$ cat config.mk
export PLATFORM = ihp-sg13g2
export DESIGN_NAME = divisor_salida
export DESIGN_NICKNAME = d
export VERILOG_FILES = /design/src/rtl/divisor_salida.sv
export SDC_FILE = /design/constraint.sdc
export NUM_CORES = 1
export LEC_CHECK = 0
export BUFFER_PORTS_ARGS = -buffer_cell sg13g2_buf_2
export CAP_MARGIN = 10
export CORE_MARGIN = 20
export CORE_UTILIZATION = 40
export CTS_BUF_LIST = sg13g2_buf_16
export DETAILED_ROUTE_END_ITERATION = 8
export GPL_TIMING_DRIVEN = 0
export PLACE_DENSITY_LB_ADDON = 0.12
export RECOVER_POWER = 50
export SYNTH_ARGS = -nofsm -noshare
export SYNTH_HDL_FRONTEND = slang
export SYNTH_SLANG_ARGS = --single-unit
$ cat constraint.sdc
create_clock -name CLK -period 1.64 [get_ports CLK]
set_input_delay 0.328 -clock CLK [delete_from_list [all_inputs] [get_ports CLK]]
set_output_delay 0.328 -clock CLK [all_outputs]
set_load 0.01 [all_outputs]
$ cat src/rtl/divisor_salida.sv
// Output stage of the pipelined restoring divider: sign correction plus a show-ahead result FIFO.
// Optional divide-by-zero handling is enabled by defining DIVISOR_DIVZERO_EN.
module divisor_salida #(
  parameter int tamanyo = 32,
  parameter int DEPTH   = 4
) (
  input  logic                       CLK,
  input  logic                       RSTa,
  input  logic                       Done_in,
  input  logic [tamanyo-1:0]         ACCU_in,
  input  logic [tamanyo-1:0]         Q_in,
  input  logic [tamanyo-1:0]         M_in,
  input  logic                       SignNum_in,
  input  logic                       SignDen_in,
  input  logic                       Ready,
  output logic [tamanyo-1:0]         Coc,
  output logic [tamanyo-1:0]         Res,
  output logic                       DivZero,
  output logic                       Valid,
  output logic [$clog2(DEPTH):0]     Count,
  output logic                       Overflow
);

  localparam int PW = $clog2(DEPTH);
  localparam int EW = 2 * tamanyo + 1;

  // Two's-complement negation wraps modulo 2^tamanyo, so MIN stays MIN.
  function automatic logic signed [tamanyo-1:0] neg_if(input logic [tamanyo-1:0] mag,
                                                       input logic            neg);
    logic signed [tamanyo-1:0] m;
    m = signed'(mag);
    return neg ? -m : m;
  endfunction

  logic signed [tamanyo-1:0] coc_new;
  logic signed [tamanyo-1:0] res_new;
  logic                      dz_new;
  logic [EW-1:0]             entry;

  logic [EW-1:0]  mem_q [DEPTH];
  logic [PW-1:0]  wr_ptr_q, wr_ptr_d;
  logic [PW-1:0]  rd_ptr_q, rd_ptr_d;
  logic [PW:0]    count_q, count_d;
  logic           overflow_q, overflow_d;
  logic           full, pop, push_ok;
  logic [EW-1:0]  head;

`ifndef DIVISOR_DIVZERO_EN
  logic unused_m;
  assign unused_m = |M_in;
`endif

  // Stage p0: combinational sign correction of the incoming result
  always_comb begin
    coc_new = neg_if(Q_in, SignNum_in ^ SignDen_in);
    res_new = neg_if(ACCU_in, SignNum_in);
    dz_new  = 1'b0;
`ifdef DIVISOR_DIVZERO_EN
    if (M_in == '0) begin
      dz_new  = 1'b1;
      coc_new = SignNum_in ? {1'b1, {(tamanyo-1){1'b0}}} : {1'b0, {(tamanyo-1){1'b1}}};
      res_new = '0;
    end
`endif
    entry = {dz_new, coc_new, res_new};
  end

  always_comb begin
    full       = (count_q == (PW+1)'(DEPTH));
    pop        = (count_q != '0) && Ready;
    push_ok    = Done_in && (!full || pop);
    overflow_d = overflow_q | (Done_in && full && !pop);
    wr_ptr_d   = push_ok ? wr_ptr_q + PW'(1) : wr_ptr_q;
    rd_ptr_d   = pop ? rd_ptr_q + PW'(1) : rd_ptr_q;
    count_d    = count_q;
    case ({push_ok, pop})
      2'b10:   count_d = count_q + (PW+1)'(1);
      2'b01:   count_d = count_q - (PW+1)'(1);
      default: count_d = count_q;
    endcase
  end

  always_ff @(posedge CLK or negedge RSTa) begin
    if (!RSTa) begin
      wr_ptr_q   <= '0;
      rd_ptr_q   <= '0;
      count_q    <= '0;
      overflow_q <= 1'b0;
    end else begin
      wr_ptr_q   <= wr_ptr_d;
      rd_ptr_q   <= rd_ptr_d;
      count_q    <= count_d;
      overflow_q <= overflow_d;
    end
  end

  // Stage p1: FIFO storage (data only, no reset)
  always_ff @(posedge CLK) begin
    if (push_ok && RSTa) begin
      mem_q[wr_ptr_q] <= entry;
    end
  end

  // Empty FIFO presents zeros, which also covers the reset state of the outputs.
  assign head     = mem_q[rd_ptr_q];
  assign Valid    = (count_q != '0);
  assign Coc      = Valid ? head[EW-2 -: tamanyo] : '0;
  assign Res      = Valid ? head[tamanyo-1:0] : '0;
  assign DivZero  = Valid ? head[EW-1] : 1'b0;
  assign Count    = count_q;
  assign Overflow = overflow_q;

endmodule

==> run summary, run 1 <==
The fraction of the yosys area taken by sequential cells came out at 0.442. The multiplexer fraction of the synthesized cell area is 0.102. 0 antenna diodes ended up in the layout. The maximum number of pins on one net before global-route repair came out at 9.

After detailed routing, the number of vias per cell comes to 6.50. The max-cap violation count is 0. The worst hold path belongs to the class input port to flop. After synthesis, the largest family of logic cells by area is simple AND/OR/NAND/NOR gates. The pre-CTS setup slack came out at -1.08 ns.

The horizontal extent of the die is about 310 um. The total area of multi-input combinational cells is 14100 sq um. Compared with the post-synthesis result, the final layout area differs by 28.3%. The start-to-end type of the worst setup path is flop to output pin. The power density relative to cell area is 858 nW/um^2.

The placeable core area came out at ~72000 sq um. After detailed routing, the average wire length per cell comes to 38.4 um. The total DRC errors in the routed layout is 0. The highest fanout seen on the critical path came out at 8.

The initial antenna violation count was 0. Setup repair after global routing could not meet its margin everywhere. The aggregate global routing overflow is 0. The detailed router's first-iteration violation count came out at around 970. The worst path arrival time is approximately 1.3 ns. The number of vias after detailed routing came out at ~15000. In the layout the commonest cells are 261 x dfrbpq_1, 256 x tiehi, 214 x buf_2, 207 x nand2_1, 163 x o21ai_1. Derived from the worst setup path, the maximum achievable clock frequency is ~610 MHz. The clock-pin slew of the registers on the worst-case setup and hold paths came out at around 0.030 ns.

The overall die area came out at ~96000 sq um. The number of max-fanout violations in the final report is 0. The number of unique standard cell types used by synthesis is 36. The library cell used most frequently in the layout, excluding fill and tap cells, is dfrbpq_1.

Data on the critical path is required at its endpoint by 1.31 ns. Synthesis produced a netlist whose cell count is between 1500 and 2000. The final reports fail on setup timing. The average cell area after synthesis came out at between 15 and 20 sq um. The tree is rooted in a buf_16. The weighted congestion reported at the end of routability-driven placement is approximately 0.52.

The die boundary height came out at about 310 um. For this run, the leading register cell type out of synthesis is dfrbpq_1. The max-slew headroom at the worst pin came out at 0.849. The total half-perimeter wirelength after legalization and detailed placement came out at around 69000 um. In this run the critical register-to-register path is launched from wr_ptr_q[1]. The first global-routing pass estimated approximately 130000 um of wire. The worst voltage drop across the vdd grid came out at approximately 0.016 V.

The summed area of non-filler cells in the final layout came out at about 38000 sq um. Clock latency on the worst-skew pair, taken at its later pin, is approximately 0.27 ns. The clock drives 264 sinks. The count of warnings emitted by yosys is 1. The instance count along the most critical hold path is 2. The kind of capture point of the worst setup path is an output pin. TritonCTS built the clock tree. CTS built an H-tree with a depth of 3. Across all register-to-register paths, the minimum setup slack is ~0.060 ns. The leakage power figure is 2.39 uW. The run finished, with violations left. In this run the tool buffered the top-level ports with 90 buffer cells. Once detail routing completed, the nets flagged for antenna violations numbered 0. The top-level I/O count came out at approximately 170. The time the worst path needs with I/O delays and setup came out at 1.65 ns.

The final worst slack is -0.00726 ns. The initial utilization of the core area, before any placement, comes to 0.410. The via count of the first global-routing pass came out at roughly 15000. The compound-gate portion of the synthesized area is 0.0885.

The total track usage came out at 0.117. The longest clock path from root to sink contains 3 buffers. The worst register-to-register path ends at mem_q[0][26]. Registers take between 10000 and 15000 sq um. The number of tap cells inserted came out at 0. The launching element type of the critical path is a flop. After detailed placement, the total cell area comes to between 30000 and 40000 sq um.

The post-synthesis simple-gate area fraction is 0.266. The pre-antenna-repair detailed-routing pass consisted of 5 iterations. The max-slew violation total from the final report is 0.

For this run, the post-layout net count is 2434. Of the cells placed in the final design, the portion with a size suffix greater than 1 is 0.199. The depth of the most critical reg-to-reg path came out at 10.

After detailed routing, the total wire length is between 80000 and 90000 um. The netlist area before placement is slightly below 30000 sq um. The final worst-path cycle share is 1.00.

The transition time of the tightest slew-check pin is 0.378 ns. The flip-flop and latch count after synthesis is between 200 and 300. Fill cells in the final layout number ~4000.

The final setup violation count came out at 2. Of the total synthesized cell area, the portion taken by XOR and XNOR cells is 0.0178. The final-report hold violation count is 0.

On the final layout, the worst clock skew is ~0.0084 ns. In this run the most critical hold path is launched from Q_in[0]. The cell row count came out at 70. The worst hold path terminates at mem_q[0][32].

The number of clock buffers inserted by TritonCTS came out at 42.
per-stage QoR:
stage | util | setup TNS, ns | total power (uW) | std cells | hold slack, ns
finish | 0.526 | -0.0110 | 32300 | 2337 | 0.257
detailed placement | 0.461 | -169.57 | 23400 | 2252 | 0.275
global route | 0.526 | -4.48 | 33500 | 2337 | 0.215
global placement | 0.447 | -46.42 | 22900 | 2115 | 0.270
floorplan | - | 0 | 19700 | 2025 | 0.262
CTS | 0.515 | -0.788 | 31700 | 2319 | 0.215
cell type report:
type,instances,area share
multi-input cells,1241,0.374
flip-flops and latches,264,0.344
repair buffers,268,0.0924
plain buffers,238,0.0772
clock buffers,49,0.0591
tie cells,257,0.0496
inverters,20,0.00290
what timing repair did:
item,in CTS,in global routing
setup endpoints to repair,290,260
cloned,0,0
gates resized for setup,265,100
hold buffers,0,0
setup buffers,21,20
endpoints found under the hold margin,0,0
pin swaps,4,14
cell families after synthesis:
family          after synthesis
flops                       264
buf+inv                     263
mux                          95
compound gates              265
simple gates                845
xor+xnor                     36
other cells                   2
registers in the layout (all words and copies together) (netlist names):
signal and cells:
Count 3, wr_ptr_q 2, rd_ptr_q 2, Overflow 1, mem_q 256
power breakdown:
group | internal (uW) | switching [uW] | total [uW]
sequential | 12800 | 1030 | 13900
clock | 4340 | 2190 | 6540
combinational | 6660 | 5200 | 11900
total | 23800 | 8420 | 32300
cell usage after synthesis (all sizes together) (13+ instances only):
cell type	n	area, sq um
inv	20	109
nand3b	63	800
mux2	31	562
a21o	18	229
xnor2	19	276
mux4	64	2440
buf	243	2320
nand4	56	610
or2	22	200
o21ai	163	1480
nor2	64	468
nand2	208	1510
xor2	17	247
a221oi	20	290
dfrbpq	264	12900
nor2b	85	771
nor4	15	250
or4	22	319
nor3	98	904
a21oi	56	508
nand3	160	1450
and2	13	118
nand2b	29	263
critical path, stage by stage, from the launching register on:
cell and delay [ns]:
dfrbpq_2 0.24, buf_8 0.10, buf_16 0.08, buf_16 0.08, buf_16 0.09, mux4_1 0.27
nor2b_2 0.11, buf_2 0.08
per-layer routing:
metal / global-route usage / up-vias / wire length, um
Metal5: 0.00116 / - / 195
Metal4: 0.00615 / 20 / 4620
Metal3: 0.200 / 586 / 42100
Metal2: 0.268 / 7217 / 42700
Metal1: - / 7368 / -
worst max-delay path by stage:
stage,startpoint,to,slack [ns],depth (start not counted)
floorplan,Q_in[23],mem_q[0][61],0.15,10
global placement,rd_ptr_q[0],Res[0],-0.54,6
detailed placement,rd_ptr_q[0],Res[0],-1.08,8
CTS,rd_ptr_q[0],Res[16],-0.07,7
global route,rd_ptr_q[0],Res[16],-0.10,7
finish,rd_ptr_q[0],Res[1],-0.007,7
No activity file was read; power rests on OpenSTA's default activity.
==> inputs of run 2 (changes only) <==
clock period = 1.5 ns   (was 1.64 ns; I/O delays follow)
==> run summary, run 2 (same netlist as run 1, synthesis figures left out) <==
The commonest non-fill, non-tap cell in the layout is dfrbpq_1 (unchanged). The cell area after placement is 33000 sq um (unchanged). The count of antenna-violating nets left after detailed routing came out at 0 (unchanged).

RSZ-0062 raised after global routing: true (unchanged). The highest fanout seen on the critical path came out at 8 (unchanged). The layout filler cell count came out at 3952 (was 3996).

The via count of the first global-routing pass is 15200 (about the same). The detailed router's first-iteration violation count came out at 1014 (was 966). The max-slew headroom at the worst pin is 0.845 (was 0.849).

The global-route wire length before repair is 126000 um (about the same). The clock power share is 0.201 (was 0.203). Violations in the final reports: setup timing (unchanged). The register share of total power is 0.428 (was 0.430). The share of power burned in combinational logic was 0.372 (was 0.368). Run status: finished with violations (unchanged). The final setup violation count is 203 (was 2). The ratio of routed vias to standard cells is 6.52 (was 6.50).

The core occupancy in the finished layout is 0.538 (was 0.526). The required time of the critical path came to 1.20 ns (was 1.31 ns). The final worst slack was -0.131 ns (was -0.00726 ns). The worst path arrival time is 1.33 ns (was 1.32 ns). Commonest cells after routing, fill and taps aside: 259 x dfrbpq_1, 256 x tiehi, 205 x nand2_1, 201 x buf_2, 163 x o21ai_1 (was 261 x dfrbpq_1, 256 x tiehi, 214 x buf_2, 207 x nand2_1, 163 x o21ai_1). The TritonCTS clock tree is done (unchanged). The path class of the lowest-slack min-delay path is input port to flop (unchanged).

The start point of the worst min-delay path is Q_in[0] (unchanged). The overall die area came out at 96500 sq um (unchanged). The area used by sequential logic in the layout was 12900 sq um (about the same).

The transition time of the tightest slew-check pin is 0.389 ns (was 0.378 ns). The launching element type of the critical path is a flop (unchanged). The number of max-fanout violations in the final report was 0 (unchanged). The number of tap cells inserted was 0 (unchanged). The aggregate global routing overflow came to 0 (unchanged). The number of buffers on the longest clock path came out at 3 (unchanged).

The total DRC errors in the routed layout was 0 (unchanged). The summed area of non-filler cells in the final layout was 38400 sq um (was 37600 sq um). The startpoint of the worst-slack reg-to-reg timing path is wr_ptr_q[0] (was wr_ptr_q[1]). The switching power share of the total is 0.260 (was 0.261).

The initial core utilization came to 0.410 (unchanged). The power density relative to cell area came out at 924 nW/um^2 (was 858 nW/um^2). The start-to-end type of the worst setup path is flop to output pin (unchanged).

The maximum number of pins on one net before global-route repair came out at 9 (unchanged). The final setup TNS was -13.21 ns (was -0.0110 ns). The total wirelength of the detailed-routed design came to 90100 um (was 89700 um). The total half-perimeter wirelength after legalization and detailed placement came out at 69500 um (unchanged). The top-level I/O count is 172 (unchanged). The leakage power figure is 2.36 uW (was 2.39 uW). The final net count came out at 2448 (was 2434). The routed wirelength normalized by instance count came out at 38.3 um (was 38.4 um). The total track usage is 0.118 (was 0.117). Timing would allow up to slightly above 600 MHz. The first-pass detailed-route iteration total came out at 5 (unchanged). The total net switching power came to 9240 uW (was 8420 uW). The H-tree depth came out at 3 (unchanged). The cell row count is 70 (unchanged). The internal power consumption came out at 26300 uW (was 23800 uW). The initial antenna violation count is 0 (unchanged). The clock skew is 0.00845 ns (was 0.00843 ns). The fraction of layout instances using a drive strength above 1 came out at 0.208 (was 0.199). The worst voltage drop across the vdd grid is 0.0175 V (was 0.0161 V).

The placeable core area came out at 71500 sq um (unchanged). The final hold slack came out at 0.235 ns (was 0.257 ns). The weighted congestion reported at the end of routability-driven placement is 0.523 (unchanged). The root cell of the clock tree is buf_16 (unchanged). The overall power of the completed layout came out at 35500 uW (was 32300 uW). The final worst-path cycle share came out at 1.09. The slack of the worst reg-to-reg path came out at -0.08 ns (was 0.06 ns).

The max-cap violation count is 0 (unchanged). The number of clock buffers inserted by TritonCTS came out at 42 (unchanged). The horizontal extent of the die is 311 um (unchanged). The clock-pin slew of the registers on the worst-case setup and hold paths came to 0.03 ns (about the same). The flip-flop count of the largest register after layout is 256 (unchanged).

The launch point of the worst path is rd_ptr_q[0] (unchanged). The final-report hold violation count is 0 (unchanged). The kind of capture point of the worst setup path was an output pin (unchanged). The number of port buffers was 90 (unchanged). The insertion delay of the later-clocked pin in the worst-skew pair came out at 0.27 ns (about the same). The die boundary height is 311 um (unchanged). The number of vias after detailed routing was 15300 (was 15200). The register bank with the most flops is mem_q (unchanged). The max-slew violation total from the final report came to 0 (unchanged).

The total area of multi-input combinational cells came out at 14100 sq um (about the same). The time the worst path needs with I/O delays and setup came out at around 1.6 ns. The final antenna diode count was 0 (unchanged). The signed area change from the synthesized netlist to the final layout came out at 31.3% (was 28.3%). The total number of clock tree sinks came to 264 (unchanged).
[run 2: changes by cell type in the layout (fill, tap and decap cells not counted), sizes merged]
cell / delta
buf: +14
[run 2: path summary, 6_finish.rpt]
kind	end	depth (start not counted)
worst min register to register	mem_q[1][24]	2
max in group asynchronous	Count[1]	2
min in group asynchronous	rd_ptr_q[1]	2
worst min-delay path	mem_q[0][32]	2
worst max-delay path	Res[1]	7
worst max register to register	mem_q[2][57]	9
[run 2: metal layers]
metal | vias to the layer above | track usage | wire length, um
Metal1 | 7409 | - | -
Metal2 | 7273 | 0.269 | 43000
Metal3 | 630 | 0.200 | 42300
Metal4 | 14 | 0.00707 | 4660
Metal5 | - | 0.00116 | 163
[run 2: critical path: stages (launching register included)]
cell      delay (ns)
dfrbpq_2        0.24
buf_8           0.10
buf_16          0.08
buf_16          0.08
buf_16          0.09
mux4_1          0.28
nor2b_2         0.11
buf_2           0.08
[run 2: power groups by stage]
stage	clock [uW]	sequential (uW)	combinational, uW
floorplan	0	14800	6740
global placement	0	15100	9920
detailed placement	0	15200	10500
CTS	7140	15200	12500
global route	7420	15400	14100
finish	7140	15200	13200
[run 2: repair_timing]
item | CTS | global route
endpoints found under the setup margin | 317 | 297
setup buffers | 36 | 24
gates resized for setup | 333 | 139
hold buffers | 0 | 0
pin swaps | 17 | 25
[run 2: layout make-up]
| cell class | instances | share of cell area |
|---|---|---|
| Inverter | 20 | 0.00283 |
| Clock buffer | 49 | 0.0578 |
| Timing Repair Buffer | 287 | 0.111 |
| Buffer | 233 | 0.0764 |
| Tie cell | 257 | 0.0485 |
| Multi-Input combinational cell | 1241 | 0.367 |
| Sequential cell | 264 | 0.337 |
[run 2: per-stage QoR]
stage / setup slack [ns] / std cells
floorplan: 0.0338 / 2025
global placement: -0.656 / 2115
detailed placement: -1.19 / 2252
CTS: -0.169 / 2331
global route: -0.197 / 2351
finish: -0.131 / 2351
==> inputs of run 3 (changes only) <==
CAP_MARGIN = 5   (was 10)
SETUP_SLACK_MARGIN = 0.4   (was default)
==> run summary, run 3 (same netlist as run 1, synthesis figures left out) <==
Run status: finished with violations (unchanged). Violations in the final reports: setup timing (unchanged). The power density relative to cell area is 830 nW/um^2 (was 924 nW/um^2). The most common cell type on the critical path is buf_16 (unchanged). The commonest non-fill, non-tap cell in the layout was dfrbpq_1 (unchanged). The time the worst path needs with I/O delays and setup came to 1.75 ns (was 1.63 ns). The number of tap cells inserted is 0 (unchanged). The maximum clock frequency came out at 571 MHz (was 613 MHz). The total DRC errors in the routed layout came out at 0 (unchanged). The final setup TNS is -33.33 ns (was -13.21 ns). The final setup violation count came to 310 (was 203). The final worst slack came out at -0.251 ns (was -0.131 ns). The cell row count was 70 (unchanged). The hold buffer count at cts is 0 (unchanged). The fraction of layout instances using a drive strength above 1 is 0.330 (was 0.208).

The via count of the first global-routing pass is 15900 (was 15200). The final worst-path cycle share came out at 1.17 (was 1.09). The number of max-fanout violations in the final report is 0 (unchanged). The number of clock buffers inserted by TritonCTS was 42 (unchanged). The ratio of routed vias to standard cells came to 6.69 (was 6.52). The TritonCTS clock tree is done (unchanged). The kind of capture point of the worst setup path was a flop (was output pin). The total wirelength of the detailed-routed design came out at 103000 um (was 90100 um).

The path class of the lowest-slack min-delay path is input port to flop (unchanged). The weighted congestion reported at the end of routability-driven placement is 0.527 (was 0.523). The number of buffers on the longest clock path was 3 (unchanged). The flip-flop count of the largest register after layout came out at 256 (unchanged). The pre-CTS setup slack was -1.06 ns (was -1.19 ns). The start point of the worst min-delay path is Done_in (was Q_in[0]). The aggregate global routing overflow came out at 0 (unchanged). The number of port buffers is 90 (unchanged). The most utilized layer in the global route result is Metal2 (unchanged).

The clock skew is 0.00650 ns (was 0.00845 ns). The insertion delay of the later-clocked pin in the worst-skew pair came out at 0.27 ns (about the same). The worst voltage drop across the vdd grid came out at 0.0258 V (was 0.0175 V). The die boundary height came to 311 um (unchanged). The final hold slack came out at 0.270 ns (was 0.235 ns). The count of antenna-violating nets left after detailed routing is 0 (unchanged). The final net count is 2622 (was 2448). Commonest cells after routing, fill and taps aside: 262 x dfrbpq_1, 258 x buf_16, 256 x tiehi, 170 x buf_2, 163 x o21ai_1 (was 259 x dfrbpq_1, 256 x tiehi, 205 x nand2_1, 201 x buf_2, 163 x o21ai_1). The root cell of the clock tree is buf_16 (unchanged). The global routing Metal2 resource utilization was 0.299 (was 0.269).

The number of instances in the placed design is 2252 (unchanged). Cell chain of the critical path: buf_2 > buf_1 > nor2b_2 > buf_2 > and2_2 > buf_8 > nand2_2 > buf_8 > buf_16 > buf_16 > buf_16 > buf_16 > buf_16 > buf_16 > o21ai_1 (was buf_8 > buf_16 > buf_16 > buf_16 > mux4_1 > nor2b_2 > buf_2). The start-to-end type of the worst setup path is input port to flop (was flop to output pin). The worst path arrival time is 1.88 ns (was 1.33 ns). The highest fanout seen on the critical path came out at 8 (unchanged).

The final antenna diode count is 0 (unchanged). The register bank with the most flops is mem_q (unchanged). The maximum cell stage delay along the critical path came out at 0.24 ns (was 0.28 ns). The leakage power figure came out at 2.08 uW (was 2.36 uW). The initial core utilization came out at 0.410 (unchanged).

The first-pass detailed-route iteration total was 5 (unchanged). The overall die area is 96500 sq um (unchanged). The summed area of non-filler cells in the final layout came out at 47800 sq um (was 38400 sq um). The maximum number of pins on one net before global-route repair was 9 (unchanged). The max-cap violation count came out at 0 (unchanged). The max-slew violation total from the final report came out at 0 (unchanged).

The startpoint of the worst-slack reg-to-reg timing path is Count[1] (was wr_ptr_q[0]). The final-report hold violation count is 0 (unchanged). The signed area change from the synthesized netlist to the final layout came out at 63.0% (was 31.3%). The total track usage is 0.124 (was 0.118).

The depth of the most critical reg-to-reg path came out at 16 (was 9). The total number of clock tree sinks came to 264 (unchanged). The instance count along the most critical hold path came out at 4 (was 2). RSZ-0062 raised after global routing: true (unchanged). The Metal3 capacity usage during global routing came to 0.199 (was 0.200). The Metal4 global-route usage is 0.00698 (was 0.00707).

The placeable core area is 71500 sq um (unchanged). The end point of the most critical hold path was Count[1] (was mem_q[0][32]). The slack of the worst reg-to-reg path is -0.18 ns (was -0.08 ns).

The horizontal extent of the die is 311 um (unchanged). The routed wirelength normalized by instance count is 40.6 um (was 38.3 um). The non-filler instance count after layout came out at 2525 (was 2351). The critical register-to-register path endpoint is mem_q[0][11] (was mem_q[2][57]).

The slowest cell on the critical path is buf_1 (was mux4_1). The global-route wire length before repair is 133000 um (was 126000 um). The number of vias after detailed routing was 16900 (was 15300). The H-tree depth is 3 (unchanged). The launching element type of the critical path is an input port (was flop). The cell area after placement came out at 34400 sq um (was 33000 sq um). The top-level I/O count is 172 (unchanged). The detailed router's first-iteration violation count is 1420 (was 1014). The transition time of the tightest slew-check pin came out at 0.468 ns (was 0.389 ns).

The total half-perimeter wirelength after legalization and detailed placement came out at 69600 um (was 69500 um). The required time of the critical path came to 1.63 ns (was 1.20 ns). The max-slew headroom at the worst pin came out at 0.813 (was 0.845). The clock-pin slew of the registers on the worst-case setup and hold paths came out at 0.02 ns (was 0.03 ns). The initial antenna violation count came to 0 (unchanged).
-- run 3: changes by cell type in the layout (fill, tap and decap cells not counted), moves of 31 or more --
cell / previous run / this run
buf_16: 84 / 258
nand2_1: 205 / 120
nand2_2: 3 / 88
buf_8: 79 / 130
nor3_1: 92 / 55
nor3_2: 6 / 43
buf_2: 201 / 170
buf_4: 59 / 28
-- run 3: metrics by stage --
step                       util  power [uW]
after floorplan               -       22100
after global placement    0.468       25500
after detailed placement  0.482       26300
after CTS                 0.597       36800
after global routing      0.668       41000
final                     0.668       39600
-- run 3: worst max-delay path by stage --
stage	start	to	slack, ns	cells past startpoint
floorplan	ACCU_in[0]	mem_q[1][24]	0.1	8
global placement	ACCU_in[3]	mem_q[1][24]	-0.42	8
detailed placement	RSTa	mem_q[0][23]	-1.06	13
CTS	rd_ptr_q[0]	Res[14]	-0.19	8
global route	RSTa	mem_q[0][15]	-0.28	15
finish	RSTa	mem_q[0][11]	-0.25	15
-- run 3: report_power, final --
group          internal [uW]  switching [uW]  total [uW]
Clock                   4750            2400        7150
Combinational          10400            6760       17100
Sequential             14000            1300       15300
-- run 3: repair_timing --
action | CTS | global route
resized for setup | 620 | 419
endpoints found under the setup margin | 326 | 325
pin swaps | 122 | 175
setup buffers | 114 | 110
-- run 3: worst max-delay path: cells and delay by family --
family / cells / cell delay [ns]
buf+inv: 11 / 1.06
simple gates: 3 / 0.40
compound gates: 1 / 0.10
-- run 3: final cells by class --
class	count	area, sq um
Tie cell	257	1870
Multi-Input combinational cell	1241	15000
Inverter	20	114
Buffer	243	5800
Clock buffer	49	2220
Timing Repair Buffer	451	9840
Sequential cell	264	12900
Fill cell	3068	23700
-- run 3: routing by layer --
metal	wire length, um	share of wire	vias to the layer above
Metal4	8660	0.085	24
Metal5	163	0.0016	-
Metal2	50800	0.50	8137
Metal3	42900	0.42	952
Metal1	-	-	7785
